===== src/rtl/y86_pipe_ctrl.sv =====
`default_nettype none
// ============================================================================
// Module   : y86_pipe_ctrl
// Brief    : Y86 5-stage pipeline control: hazards, memory-wait timeout,
//            halt latch and architectural condition codes.
//            Optional performance counters under PIPE_PERF_CNT_EN.
// Revision : 1.0 - initial release
// ============================================================================
module y86_pipe_ctrl #(
    parameter int MEM_TIMEOUT = 16,
    parameter int CNT_W       = 32
) (
    input  logic             clk,
    input  logic             rst,
    input  logic [3:0]       D_icode,
    input  logic [3:0]       d_srcA,
    input  logic [3:0]       d_srcB,
    input  logic [3:0]       E_icode,
    input  logic [3:0]       E_dstM,
    input  logic             e_Cnd,
    input  logic             e_zf,
    input  logic             e_sf,
    input  logic             e_of,
    input  logic [3:0]       M_icode,
    input  logic             m_stat_err,
    input  logic             W_stat_err,
    input  logic             dmem_ready,
    output logic             cc_zf,
    output logic             cc_sf,
    output logic             cc_of,
    output logic             F_stall,
    output logic             D_stall,
    output logic             E_stall,
    output logic             M_stall,
    output logic             W_stall,
    output logic             D_bubble,
    output logic             E_bubble,
    output logic             M_bubble,
    output logic             W_bubble,
    output logic             mem_err,
    output logic             halted
`ifdef PIPE_PERF_CNT_EN
    ,
    output logic [CNT_W-1:0] perf_cycles,
    output logic [CNT_W-1:0] perf_stalls,
    output logic [CNT_W-1:0] perf_bubbles
`endif
);

    localparam logic [3:0] c_IOPL    = 4'h6;
    localparam logic [3:0] c_IRMMOVL = 4'h4;
    localparam logic [3:0] c_IMRMOVL = 4'h5;
    localparam logic [3:0] c_IJXX    = 4'h7;
    localparam logic [3:0] c_ICALL   = 4'h8;
    localparam logic [3:0] c_IRET    = 4'h9;
    localparam logic [3:0] c_IPUSHL  = 4'hA;
    localparam logic [3:0] c_IPOPL   = 4'hB;
    localparam logic [3:0] c_RNONE   = 4'hF;
    localparam logic [7:0] c_WAIT_LAST = 8'(MEM_TIMEOUT - 1);

    typedef enum logic [1:0] {
        ST_RUN      = 2'd0,
        ST_MEM_WAIT = 2'd1,
        ST_HALTED   = 2'd2
    } state_t;

    state_t     r_state_q, w_state_d;
    logic [7:0] r_wait_cnt_q, w_wait_cnt_d;
    logic       r_mem_err_q, w_mem_err_d;
    logic [2:0] r_cc_q, w_cc_d;

    logic w_load_use, w_lu, w_mispred, w_ret, w_memop, w_mem_wait, w_hold;

    always_comb begin
        w_load_use = (E_icode == c_IMRMOVL || E_icode == c_IPOPL) && (E_dstM != c_RNONE)
                     && (E_dstM == d_srcA || E_dstM == d_srcB);
        w_mispred  = (E_icode == c_IJXX) && !e_Cnd;
        w_lu       = w_load_use && !w_mispred;
        w_ret      = (D_icode == c_IRET) || (E_icode == c_IRET) || (M_icode == c_IRET);
        w_memop    = (M_icode == c_IRMMOVL) || (M_icode == c_IMRMOVL) || (M_icode == c_ICALL)
                     || (M_icode == c_IRET) || (M_icode == c_IPUSHL) || (M_icode == c_IPOPL);
        w_mem_wait = w_memop && !dmem_ready && (r_state_q == ST_RUN);
        w_hold     = w_mem_wait || (r_state_q == ST_MEM_WAIT && !dmem_ready);
    end

    // Priority: reset forces bubbles, then halt freezes, then memory wait, then hazards.
    always_comb begin
        F_stall  = 1'b0;
        D_stall  = 1'b0;
        E_stall  = 1'b0;
        M_stall  = 1'b0;
        W_stall  = 1'b0;
        D_bubble = 1'b0;
        E_bubble = 1'b0;
        M_bubble = 1'b0;
        W_bubble = 1'b0;
        if (rst) begin
            D_bubble = 1'b1;
            E_bubble = 1'b1;
            M_bubble = 1'b1;
            W_bubble = 1'b1;
        end else if (r_state_q == ST_HALTED) begin
            F_stall = 1'b1;
            D_stall = 1'b1;
            E_stall = 1'b1;
            M_stall = 1'b1;
            W_stall = 1'b1;
        end else if (w_hold) begin
            F_stall  = 1'b1;
            D_stall  = 1'b1;
            E_stall  = 1'b1;
            M_stall  = 1'b1;
            W_bubble = 1'b1;
        end else begin
            F_stall  = w_lu || w_ret;
            D_stall  = w_lu;
            D_bubble = w_mispred || (w_ret && !w_lu);
            E_bubble = w_mispred || w_lu;
            M_bubble = m_stat_err || W_stat_err;
            W_stall  = W_stat_err;
        end
    end

    always_comb begin
        w_state_d    = r_state_q;
        w_wait_cnt_d = 8'd0;
        w_mem_err_d  = r_mem_err_q;
        w_cc_d       = r_cc_q;
        case (r_state_q)
            ST_RUN: begin
                if (w_mem_wait) w_state_d = ST_MEM_WAIT;
            end
            ST_MEM_WAIT: begin
                w_wait_cnt_d = r_wait_cnt_q + 8'd1;
                if (dmem_ready) begin
                    w_state_d = ST_RUN;
                end else if (r_wait_cnt_q == c_WAIT_LAST) begin
                    w_state_d   = ST_HALTED;
                    w_mem_err_d = 1'b1;
                end
            end
            default: w_state_d = ST_HALTED;
        endcase
        if (W_stat_err) w_state_d = ST_HALTED;
        if (E_icode == c_IOPL && !m_stat_err && !W_stat_err && !E_stall
            && r_state_q != ST_HALTED) begin
            w_cc_d = {e_zf, e_sf, e_of};
        end
    end

    always_ff @(posedge clk or posedge rst) begin
        if (rst) begin
            r_state_q    <= ST_RUN;
            r_wait_cnt_q <= 8'd0;
            r_mem_err_q  <= 1'b0;
            r_cc_q       <= 3'b100;
        end else begin
            r_state_q    <= w_state_d;
            r_wait_cnt_q <= w_wait_cnt_d;
            r_mem_err_q  <= w_mem_err_d;
            r_cc_q       <= w_cc_d;
        end
    end

    assign cc_zf   = r_cc_q[2];
    assign cc_sf   = r_cc_q[1];
    assign cc_of   = r_cc_q[0];
    assign mem_err = r_mem_err_q;
    assign halted  = (r_state_q == ST_HALTED);

`ifdef PIPE_PERF_CNT_EN
    logic [CNT_W-1:0] r_perf_cycles_q, r_perf_stalls_q, r_perf_bubbles_q;
    logic [CNT_W-1:0] w_perf_cycles_d, w_perf_stalls_d, w_perf_bubbles_d;

    always_comb begin
        w_perf_cycles_d  = r_perf_cycles_q;
        w_perf_stalls_d  = r_perf_stalls_q;
        w_perf_bubbles_d = r_perf_bubbles_q;
        if (r_state_q != ST_HALTED) begin
            w_perf_cycles_d = r_perf_cycles_q + 1'b1;
            if (F_stall)              w_perf_stalls_d  = r_perf_stalls_q + 1'b1;
            if (D_bubble || E_bubble) w_perf_bubbles_d = r_perf_bubbles_q + 1'b1;
        end
    end

    always_ff @(posedge clk or posedge rst) begin
        if (rst) begin
            r_perf_cycles_q  <= '0;
            r_perf_stalls_q  <= '0;
            r_perf_bubbles_q <= '0;
        end else begin
            r_perf_cycles_q  <= w_perf_cycles_d;
            r_perf_stalls_q  <= w_perf_stalls_d;
            r_perf_bubbles_q <= w_perf_bubbles_d;
        end
    end

    assign perf_cycles  = r_perf_cycles_q;
    assign perf_stalls  = r_perf_stalls_q;
    assign perf_bubbles = r_perf_bubbles_q;
`endif

endmodule
`default_nettype wire

===== config.mk =====
export PLATFORM = ihp-sg13g2
export DESIGN_NAME = y86_pipe_ctrl
export DESIGN_NICKNAME = d
export VERILOG_FILES = /design/src/rtl/y86_pipe_ctrl.sv
export SDC_FILE = /design/constraint.sdc
export NUM_CORES = 1
export LEC_CHECK = 0
export BUFFER_PORTS_ARGS = -buffer_cell sg13g2_buf_2
export CAP_MARGIN = 5
export CORE_AREA = 17 17 80 83
export DETAILED_ROUTE_END_ITERATION = 8
export DIE_AREA = 0 0 97 100
export GPL_TIMING_DRIVEN = 0
export PLACE_DENSITY_LB_ADDON = 0.08
export SLEW_MARGIN = 0
export SYNTH_ARGS = -nofsm -noshare
export SYNTH_HDL_FRONTEND = slang
export SYNTH_SLANG_ARGS = --single-unit

===== constraint.sdc =====
create_clock -name clk -period 1.1 [get_ports clk]
set_clock_uncertainty 0.05 [all_clocks]
set_input_delay 0.11 -clock clk [delete_from_list [all_inputs] [get_ports clk]]
set_output_delay 0.11 -clock clk [all_outputs]
set_load 0.005 [all_outputs]

### After elaboration in Yosys (flattened, before gate mapping)

Cells that the tools add are included.

* add/sub/neg operators: 1
* multiply operators: 0
* div/mod/pow operators: 0
* $lt $le $gt $ge: 0
* equality and inequality tests: 21
* shift operators: 0
* muxes and demuxes: 29
* bitwise gates (word level): 1
* reductions and logical operators: 36

Operators with widths (count)
* 4-bit equality test (second input constant): 7
* 1-bit 2-to-1 mux: 23
* 4-bit by 3-bit equality test with 1-bit output (second input constant): 5
* 1-bit logical OR: 14
* 1-bit logical AND: 12
* 8-bit by 1-bit adder with 8-bit output (second input constant): 1
* 4-bit equality test: 2
* 8-bit by 4-bit equality test with 1-bit output (second input constant): 1
* 2-bit 2-to-1 mux: 4
* 8-bit 2-to-1 mux: 1
* 1-bit logical NOT: 7
* 4-bit by 3-bit inequality test with 1-bit output (second input constant): 1
* 4-bit inequality test (second input constant): 1
* 2-bit case mux with 2 select lines: 1
* 3-bit inequality test (second input constant): 1
* 3-bit AND reduction: 1
* 2-bit by 1-bit equality test with 1-bit output (second input constant): 1
* 2-bit equality test (second input constant): 1
* 2-bit logical NOT: 1
* 2-bit inequality test (second input constant): 1
* 2-bit AND reduction: 1
* 1-bit NOT: 1

* bits in registers: 14
* latch bits: 0
* bits in writable memories: 0
* ROM bits: 0
* input bits: 33
* output and inout port bits: 14
* word-level logic and storage cells: 92
* memories kept: 0

### Longest topological paths before layout

Gate-level depths: netlist (run 1).

* depth after elaboration: 15
* depth in mapped cells: 5
* mapped depth without buffers: 5

### Worst setup path after synthesis (run 1)

OpenSTA, ideal clock, no wires.

* kind: register to register
* start: register r_state_q[1]
* end: register r_cc_q[0]
* setup time: 122 ps
* arrival: 798 ps
* data required time: 928 ps
* setup slack: 130 ps
* stages on the path, launching flop included: 5
* path buffers: 0
* period minus slack after synthesis: 970 ps
* cells stage by stage: dfrbpq_1 -> or2_1 -> a21o_1 -> o21ai_1 -> mux2_1

* cells in the longest elaborated chain, start to end: 9
* elaborated cells on any way between the ends: 13
* classes of those cells: eq/ne (3); mux (3); reduce/logical (7)

Ends and longest elaborated chain
* start: declaration: RTL line 67 `state_t r_state_q, w_state_d;`
* start signal: assignment: RTL line 158 `r_state_q <= w_state_d;`
* 2-bit by 1-bit equality test with 1-bit output or 2-bit logical NOT (tied branches): RTL line 83, 82
* 1-bit logical AND, on equally long branches: RTL line 83, 82
* 1-bit logical OR: RTL line 83 `w_hold = w_mem_wait || (r_state_q == ST_MEM_WAIT && !dmem_ready);`
* 1-bit 2-to-1 mux: RTL line 108 `end else if (w_hold) begin`
* 1-bit 2-to-1 mux: RTL line 102 `end else if (r_state_q == ST_HALTED) begin`
* 1-bit 2-to-1 mux: RTL line 97 `if (rst) begin`
* 1-bit logical NOT: RTL line 145 `if (E_icode == c_IOPL && !m_stat_err && !W_stat_err && !E_stall`
* 1-bit logical AND: RTL line 145
* 1-bit logical AND *: RTL line 146 `&& r_state_q != ST_HALTED) begin`
* end signal: assignment: RTL line 161 `r_cc_q <= w_cc_d;`
* end: declaration: RTL line 70 `logic [2:0] r_cc_q, w_cc_d;`

Mark *: on every way between the ends. The rest lies on a longest branch, timed or not.
A chain may end at the register's enable or synchronous reset.

### Worst setup path after layout (run 1)

* start: register r_state_q[1]
* end: output port D_bubble

* cells in the longest elaborated chain, start to end: 6
* elaborated cells on any way between the ends: 9
* classes of those cells: eq/ne (2); mux (3); reduce/logical (4)

Ends and longest elaborated chain
* 2-bit by 1-bit equality test with 1-bit output or 2-bit logical NOT (tied branches): RTL line 83, 82
* 1-bit logical AND, on equally long branches: RTL line 83, 82
* 1-bit logical OR: RTL line 83
* 1-bit 2-to-1 mux: RTL line 108
* 1-bit 2-to-1 mux *: RTL line 102
* 1-bit 2-to-1 mux *: RTL line 97
* end: declaration: RTL line 36 `output logic D_bubble,`

Marks and branches as above.

==> summary.txt, run 1 <==
Slew Limit Headroom - 92.0%
Unrepaired setup endpoints after global routing - true
Total GRT Usage - 5.64%
Max Slew Vio Count - 0
Post-DP HPWL - 3.13 mm
Routability cong. - 0.522
DRT Pass-1 Iters - 4
Wire length on Metal2 - 2.16 mm
Most area-hungry cell type in the Yosys netlist - dfrbpq_1
Startpoint Class - flip-flop
Syn avg cell area - 15.3 um2
Peak VDD IR - 0.00267 V
PortBufs - 46
Largest net degree at the start of global routing - 9
Slew of the pin with the lowest slew margin - 200 ps
Initial Utilization - 42.5%
Share of the synthesized area in the top cell type - 42.8%
Total grt overflow - 0
Setup slack after layout - -40.4 ps
Post-DRT Antenna Nets - 0
Synth top cells by count - 18 x nor2_1, 14 x dfrbpq_1, 11 x xnor2_1
Vias in the first global route - 1002
Max-fanout violation count - 0
Register area share after synthesis - 42.8%
Tap cells - 0
Pre-CTS setup slack - -146 ps
Setup TNS - -124 ps
Clk pin slew, worst setup/hold paths - 80 ps
Synthesis-to-layout area growth - 39.8%
N_diodes - 0
CTS tree - done
Final min period - 1140 ps
Leakage power of the design - 0.106 uW
# rows - 16
Routed length on Metal4 - 61 um
WL Metal3 - 1.59 mm
Share of layout cells above drive strength 1 - 38.2%
Chip width - 97 um
Vias/cell - 5.23
Drt initial violations - 58
Die area - 0.00970 mm2
Cells after synthesis - 105
Core Area - 0.00377 mm2
Clock sink total - 14
Util after Layout - 59.3%
CTS Root Cell - buf_2
Synth Cell Area - 0.00160 mm2
Initial antenna violation count - 0
Worst-case clock buffer depth - 2
Filler cell count in the final layout - 221
Final setup viols - 5
Synth Flop Type - dfrbpq_1
DRT Wirelength - 3.81 mm
Total number of vias - 889
Synth cell types - 24
Worst-skew pair later-pin latency - 170 ps
CP required - 940 ps
Synth Warn # - 1
H-tree depth - 1
Pwr Total - 957 uW
Power per cell area - 427 mW/mm2
Area contributors post-synth - dfrbpq_1 43%, xnor2_1 10%, nor2_1 8.2%
Total CTS buffers - 3
Fin. Hold Viols - 0
Residual DRC count - 0
Cell with the most instances after synthesis - nor2_1
DR WL/cell - 22.4 um
WP data arrival - 980 ps
Syn_nets - 138
Max Clk Rate - 0.877 GHz
Yosys reg bits - 14
Die height - 100 um
Crit-path max FO - 7
Max_cap viols - 0
First-pass GRT wire length - 5.97 mm
Period utilization - 104%
Status - finished, violations left
CP Capture Type - output port
Failing checks - setup timing
Worst hold path class - in2reg
CP Class - reg2out
Fin nets - 205
Boundary Pins - 47
-- worst max-delay path, cell delays in order (launching register included) --
cell	delay (ps)
dfrbpq_2	240
nor3_2	40
a221oi_1	140
buf_2	120
and2_2	110
a221oi_1	40
buf_2	110
-- report_power, final --
part	switching [uW]	internal [uW]
clock	96.5	55.0
combinational	55.1	72.4
sequential	0.784	677
-- flip-flops by register name, indices dropped and copies added (netlist names) --
register and cells:
r_cc_q 3, r_wait_cnt_q 8, mem_err 1, r_state_q 2
-- timing repair --
action | in CTS | in global routing
endpoints found under the hold margin | 0 | 0
setup endpoints to repair | 10 | 15
pin swaps | 12 | 4
hold buffers | 0 | 0
gates resized for setup | 7 | 7
setup buffers | 9 | 5
-- layout by cell type, fill, tap and decap left out, types with 3 or more instances in the layout --
| cell | count |
|---|---|
| nand2_1 | 10 |
| nor2b_1 | 5 |
| buf_1 | 12 |
| nor2_1 | 17 |
| dfrbpq_1 | 11 |
| buf_2 | 52 |
| nand4_1 | 4 |
| nor3_1 | 4 |
| o21ai_1 | 3 |
| a221oi_1 | 4 |
| xnor2_1 | 11 |
| mux2_1 | 3 |
| dfrbpq_2 | 3 |
| inv_1 | 5 |
| xor2_1 | 4 |
-- metal layers --
layer / share of wire [%] / track usage (%)
Metal3: 42 / 8.89
Metal4: 1.6 / 0
Metal2: 57 / 14.5
Metal5: 0 / 0
-- final timing paths --
path	to	slack [ps]	depth (start not counted)	startpoint
hold / removal	r_state_q[0]	50	2	W_stat_err
setup reg to reg	r_cc_q[2]	20	7	r_state_q[1]
max in group asynchronous	r_wait_cnt_q[5]	440	4	rst
min in group asynchronous	r_wait_cnt_q[0]	190	2	rst
setup / recovery	D_bubble	-40	6	r_state_q[1]
hold reg to reg	r_wait_cnt_q[0]	240	1	r_wait_cnt_q[0]
-- kinds of logic (layout without fill, tap and decap cells) --
family	after synthesis	count (layout)	share of synthesized area, %
AO/OA/AOI/OAI	11	11	8.04
XOR/XNOR	15	15	13.6
buffers and inverters	6	71	2.15
flip-flops	14	14	42.8
multiplexers	3	3	3.40
AND/OR/NAND/NOR	56	56	30.0
-- through the flow --
step | instances | hold slack, ps | area (um2)
6_report | 170 | 49.1 | 2240
5_1_grt | 170 | 37.9 | 2240
4_1_cts | 166 | 29.1 | 2180
3_5_place_dp | 154 | 221 | 2040
3_3_place_gp | 151 | 224 | 2020
2_1_floorplan | 105 | 119 | 1600
-- area by class of cell --
| class | instances | area [um2] | area share, % |
|---|---|---|---|
| buffer | 1 | 7.26 | 0.324 |
| inverter | 5 | 27.2 | 1.22 |
| multi-input combinational | 85 | 914 | 40.8 |
| clock buffer | 3 | 27.2 | 1.22 |
| timing repair buffer | 62 | 572 | 25.5 |
| sequential | 14 | 691 | 30.9 |
Power figures use the tool's default switching activity.
==> run 2: changes to the inputs <==
--- a/config.mk
+++ b/config.mk
@@ -7,10 +7,9 @@
 export LEC_CHECK = 0
 export BUFFER_PORTS_ARGS = -buffer_cell sg13g2_buf_2
 export CAP_MARGIN = 5
-export CORE_AREA = 17 17 80 83
+export CORE_MARGIN = 17
+export CORE_UTILIZATION = 40
 export DETAILED_ROUTE_END_ITERATION = 8
-export DIE_AREA = 0 0 97 100
-export GPL_TIMING_DRIVEN = 0
 export PLACE_DENSITY_LB_ADDON = 0.08
 export SLEW_MARGIN = 0
 export SYNTH_ARGS = -nofsm -noshare
==> run 2 against run 1 <==
The flow still finishes with violations (setup timing). First-iteration DRC count decreased by 26%. Combinational power barely moved. Setup slack better by 9.0 ps. Clock power decreased by 4%. Die area decreased by 2.4%. Core utilization decreased by 0.21 points. Sequential cell count did not move. Via count is 2.0% higher. Routed wire length down 2.7%. Clock-buffer cell count is the same. Largest cell class unchanged.
==> summary.txt, run 2 (synthesis results as in run 1) <==
Worst-skew pair later-pin latency - 170 ps
Setup TNS - -100 ps
Startpoint Class - flip-flop
Unrepaired setup endpoints after global routing - true
Residual DRC count - 0
Most flops, register - r_wait_cnt_q
Slew Limit Headroom - 91.4%
N_diodes - 0
Min-delay src - W_stat_err
Setup slack after layout - -31.4 ps
CTS Root Cell - buf_2
CTS tree - done
Fin. Hold Viols - 0
Period utilization - 103%
Share of layout cells above drive strength 1 - 36.3%
Worst path cell trace - nor3_2 > a221oi_1 > buf_2 > and2_1 > a221oi_1 > buf_2
Total GRT Usage - 5.64%
Initial Utilization - 42.1%
CP required - 940 ps
R2R Path Start - r_state_q[1]
Fin Hold WS - 58.2 ps
Final setup viols - 6
Clock sink total - 14
Max-fanout violation count - 0
DRT Pass-1 Iters - 4
Max Slew Vio Count - 0
Clk pin slew, worst setup/hold paths - 70 ps
DR WL/cell - 22.1 um
Vias/cell - 5.40
Largest register FFs - 8
Power per cell area - 424 mW/mm2
Post-DP HPWL - 3.02 mm
WL Metal3 - 1.61 mm
Most common cell after layout, fill and taps aside - buf_2
Chip width - 97.3 um
Worst hold path class - in2reg
Wire length on Metal2 - 2.06 mm
Total grt overflow - 0
DRT Wirelength - 3.71 mm
Routability cong. - 0.514
Largest registers - r_wait_cnt_q: 8 flops, r_cc_q: 3 flops, r_state_q: 2 flops
Crit-path max FO - 5
Total number of vias - 907
Max_cap viols - 0
Max Clk Rate - 0.884 GHz
Total CTS buffers - 3
PortBufs - 46
CP Class - reg2out
Routed length on Metal4 - 40 um
Slew of the pin with the lowest slew margin - 216 ps
CP Capture Type - output port
WP data arrival - 970 ps
Die area - 0.00946 mm2
Drt initial violations - 43
First-pass GRT wire length - 5.90 mm
Footprint of the multi-input gates - 913 um2
Status - finished, violations left
Pwr Total - 953 uW
Synthesis-to-layout area growth - 40.3%
Boundary Pins - 47
Filler cell count in the final layout - 231
Reg area - 689 um2
H-tree depth - 1
Largest stage delay, worst path - 220 ps
Worst-case clock buffer depth - 2
CP max stage cell - dfrbpq_2
Commonest non-fill, non-tap cells in the layout - 49 x buf_2, 18 x nor2_1, 12 x dfrbpq_1
Die height - 97.3 um
Peak VDD IR - 0.00469 V
# rows - 16
Vias in the first global route - 984
Tap cells - 0
Final min period - 1130 ps
Worst reg-to-reg setup slack - 50 ps
Critical Path Start - r_state_q[0]
Largest net degree at the start of global routing - 9
Fin nets - 203
CTS Hold Bufs - 0
Failing checks - setup timing
Leakage power of the design - 0.106 uW
Initial antenna violation count - 0
Core Area - 0.00380 mm2
Post-DRT Antenna Nets - 0
[run 2: worst paths after layout]
| kind | to | cells past startpoint |
|---|---|---|
| worst max register to register | r_cc_q[0] | 6 |
| worst max-delay path | D_bubble | 6 |
| worst min register to register | r_wait_cnt_q[0] | 1 |
| worst min-delay path | r_state_q[0] | 2 |
| min in group asynchronous | r_state_q[0] | 3 |
| max in group asynchronous | r_wait_cnt_q[2] | 3 |
[run 2: layout make-up]
| cell class | instances | area share, % |
|---|---|---|
| clock buffer | 3 | 1.21 |
| inverter | 5 | 1.21 |
| multi-input combinational | 85 | 40.6 |
| sequential | 14 | 30.7 |
| timing repair buffer | 61 | 26.3 |
[run 2: critical path, delay by kind of cell, from the launching register on]
family                 cells  cell delay (ps)
buffers and inverters      2              230
DFF                        1              220
and+or+nand+nor            2              180
AOI/OAI and AO/OA          2              170
[run 2: power by group]
part           internal [uW]  switching (uW)
Combinational           74.2            54.4
Clock                   54.8            91.2
Sequential               678           0.820
[run 2: what timing repair did]
item | in CTS | in global routing
pin swaps | 4 | 13
setup buffers | 7 | 3
endpoints found under the hold margin | 0 | 0
gates resized for setup | 6 | 6
setup endpoints to repair | 7 | 16
[run 2: routing by layer]
| layer | part of all wire (%) | vias to the layer above | track usage, % |
|---|---|---|---|
| Metal3 | 43 | 13 | 8.94 |
| Metal1 | - | 494 | - |
| Metal5 | 0 | - | 0 |
| Metal4 | 1.1 | 0 | 0 |
| Metal2 | 55 | 400 | 14.3 |
[run 2: stage by stage]
step	instances	cell area, um2	util (%)	setup slack [ps]
floorplan	105	1600	-	130
global placement	155	2050	53.9	7.21
detailed placement	155	2050	53.9	-7.55
CTS	165	2150	56.5	-11.2
global route	168	2250	59.1	-121
finish	168	2250	59.1	-31.4
==> run 3: changes to the inputs <==
--- a/config.mk
+++ b/config.mk
@@ -11,6 +11,7 @@
 export CORE_UTILIZATION = 40
 export DETAILED_ROUTE_END_ITERATION = 8
 export PLACE_DENSITY_LB_ADDON = 0.08
+export SKIP_LAST_GASP = 1
 export SLEW_MARGIN = 0
 export SYNTH_ARGS = -nofsm -noshare
 export SYNTH_HDL_FRONTEND = slang
==> run 3 against run 2 <==
The run still ends with setup timing unresolved. Fmax is essentially flat. Critical endpoint unchanged. Routed wire length shrank 0.40%. Core utilization shrank 0.29 points. Clock power is essentially flat.
==> summary.txt, run 3 (synthesis results as in run 1) <==
Crit-path max FO - 6
Worst-skew pair later-pin latency - 170 ps
PortBufs - 46
Peak VDD IR - 0.00469 V
Setup TNS - -108 ps
Max_cap viols - 0
Sequential Power Share - 71.5%
DR WL/cell - 21.7 um
Total number of vias - 907
Drt initial violations - 39
Clk pin slew, worst setup/hold paths - 70 ps
Fin Hold WS - 50.8 ps
# rows - 16
Max Slew Vio Count - 0
WP data arrival - 970 ps
Max-fanout violation count - 0
Reg2Reg Depth - 7
DRT Pass-1 Iters - 4
Worst-case clock buffer depth - 2
Tap cells - 0
H-tree depth - 1
Failing checks - setup timing
Commonest non-fill, non-tap cells in the layout - 50 x buf_2, 18 x nor2_1, 13 x buf_1
Status - finished, violations left
Largest net degree at the start of global routing - 9
Most common cell after layout, fill and taps aside - buf_2
Dpl cell area - 0.00205 mm2
Core Area - 0.00380 mm2
Worst path cell trace - nor3_2 > a221oi_1 > buf_2 > and2_1 > a221oi_1 > buf_2
Final min period - 1130 ps
Fin. Hold Viols - 0
Period utilization - 103%
Vias in the first global route - 981
Largest stage delay, worst path - 230 ps
R2R Path End - r_cc_q[0]
CP required - 940 ps
Chip width - 97.3 um
Largest register FFs - 8
Reg area - 689 um2
R2R Path Start - r_state_q[1]
N_diodes - 0
CP Class - reg2out
CTS Root Cell - buf_2
Gate power share - 13.2%
Final setup viols - 7
Residual DRC count - 0
Largest registers - r_wait_cnt_q: 8 flops, r_cc_q: 3 flops, r_state_q: 2 flops
Fin nets - 205
Most flops, register - r_wait_cnt_q
DRT Wirelength - 3.70 mm
Total GRT Usage - 5.60%
Clock sink total - 14
Boundary Pins - 47
Total CTS buffers - 3
CP max stage cell - dfrbpq_2
Synthesis-to-layout area growth - 39.6%
Die area - 0.00946 mm2
Slew Limit Headroom - 91.3%
First-pass GRT wire length - 5.85 mm
CP Capture Type - output port
Unrepaired setup endpoints after global routing - true
Routability cong. - 0.514
Leakage power of the design - 0.107 uW
Vias/cell - 5.34
Worst hold path class - in2reg
Hold path depth - 2
Crit-path leading delay family - flip-flops
Buf+Inv Stages, Crit Path - 2
Die height - 97.3 um
Sw frac - 15.3%
Slew of the pin with the lowest slew margin - 219 ps
Power per cell area - 424 mW/mm2
Initial antenna violation count - 0
Footprint of the multi-input gates - 902 um2
Share of layout cells above drive strength 1 - 35.3%
Initial Utilization - 42.1%
Worst Hold Path EP - r_state_q[0]
Setup slack after layout - -30.5 ps
Total grt overflow - 0
CTS tree - done
Post-Layout Inst Area - 0.00224 mm2
Pwr Total - 949 uW
Clock power frac - 15.4%
Min-delay src - W_stat_err
Max Clk Rate - 0.885 GHz
Post-DP HPWL - 3.02 mm
Worst reg-to-reg setup slack - 0 ps
Filler cell count in the final layout - 230
Psw - 145 uW
CTS Hold Bufs - 0
Internal power - 804 uW
Startpoint Class - flip-flop
Post-DRT Antenna Nets - 0
==> run 3: worst reg2reg max path: stages (launching register included) <==
cell      delay (ps)
dfrbpq_2         230
buf_1             70
or2_1             90
a21o_1           120
buf_1             70
o21ai_1           90
buf_2            120
mux2_1           170
==> run 3: how the worst max path moves through the flow <==
| stage | end | slack [ps] | cells after the start | start |
|---|---|---|---|---|
| after floorplan | r_cc_q[0] | 130 | 4 | r_state_q[1] |
| after global placement | D_bubble | 7 | 7 | M_icode[3] |
| after detailed placement | D_bubble | -8 | 7 | M_icode[3] |
| after CTS | W_stall | -20 | 7 | r_state_q[1] |
| after global routing | M_stall | -120 | 6 | r_state_q[1] |
| final | D_bubble | -30 | 6 | r_state_q[1] |
==> run 3: final cells by class <==
cell class | instances | area share (%)
Clock buffer | 3 | 1.22
Inverter | 5 | 1.22
Multi-Input combinational cell | 85 | 40.3
Sequential cell | 14 | 30.8
Timing Repair Buffer | 63 | 26.4
==> run 3: what timing repair did <==
| action | in CTS | in global routing |
|---|---|---|
| hold endpoints to repair | 0 | 0 |
| gates resized for setup | 5 | 5 |
| setup buffers | 7 | 5 |
| pin swaps | 2 | 12 |
| setup endpoints to repair | 7 | 16 |
==> run 3: metrics by stage <==
stage	utilization, %	std cells	setup WS [ps]
after floorplan	-	105	130
after global placement	53.9	155	7.21
after detailed placement	53.9	155	-7.55
after CTS	56.4	165	-23.7
after global routing	58.8	170	-125
final	58.8	170	-30.5
==> run 3: power groups by stage <==
stage	Clock (uW)	Sequential (uW)	Combinational (uW)
floorplan	0	692	45.0
global placement	0	692	114
detailed placement	0	692	117
CTS	150	678	118
global route	169	676	137
finish	146	678	125
==> run 3: routing by layer <==
metal	track usage, %	share of wire [%]	wire (um)	vias to the layer above
Metal5	0	0	0	-
Metal4	0	1.5	57	0
Metal3	8.90	43	1610	16
Metal2	14.2	55	2030	393
Metal1	-	-	-	498
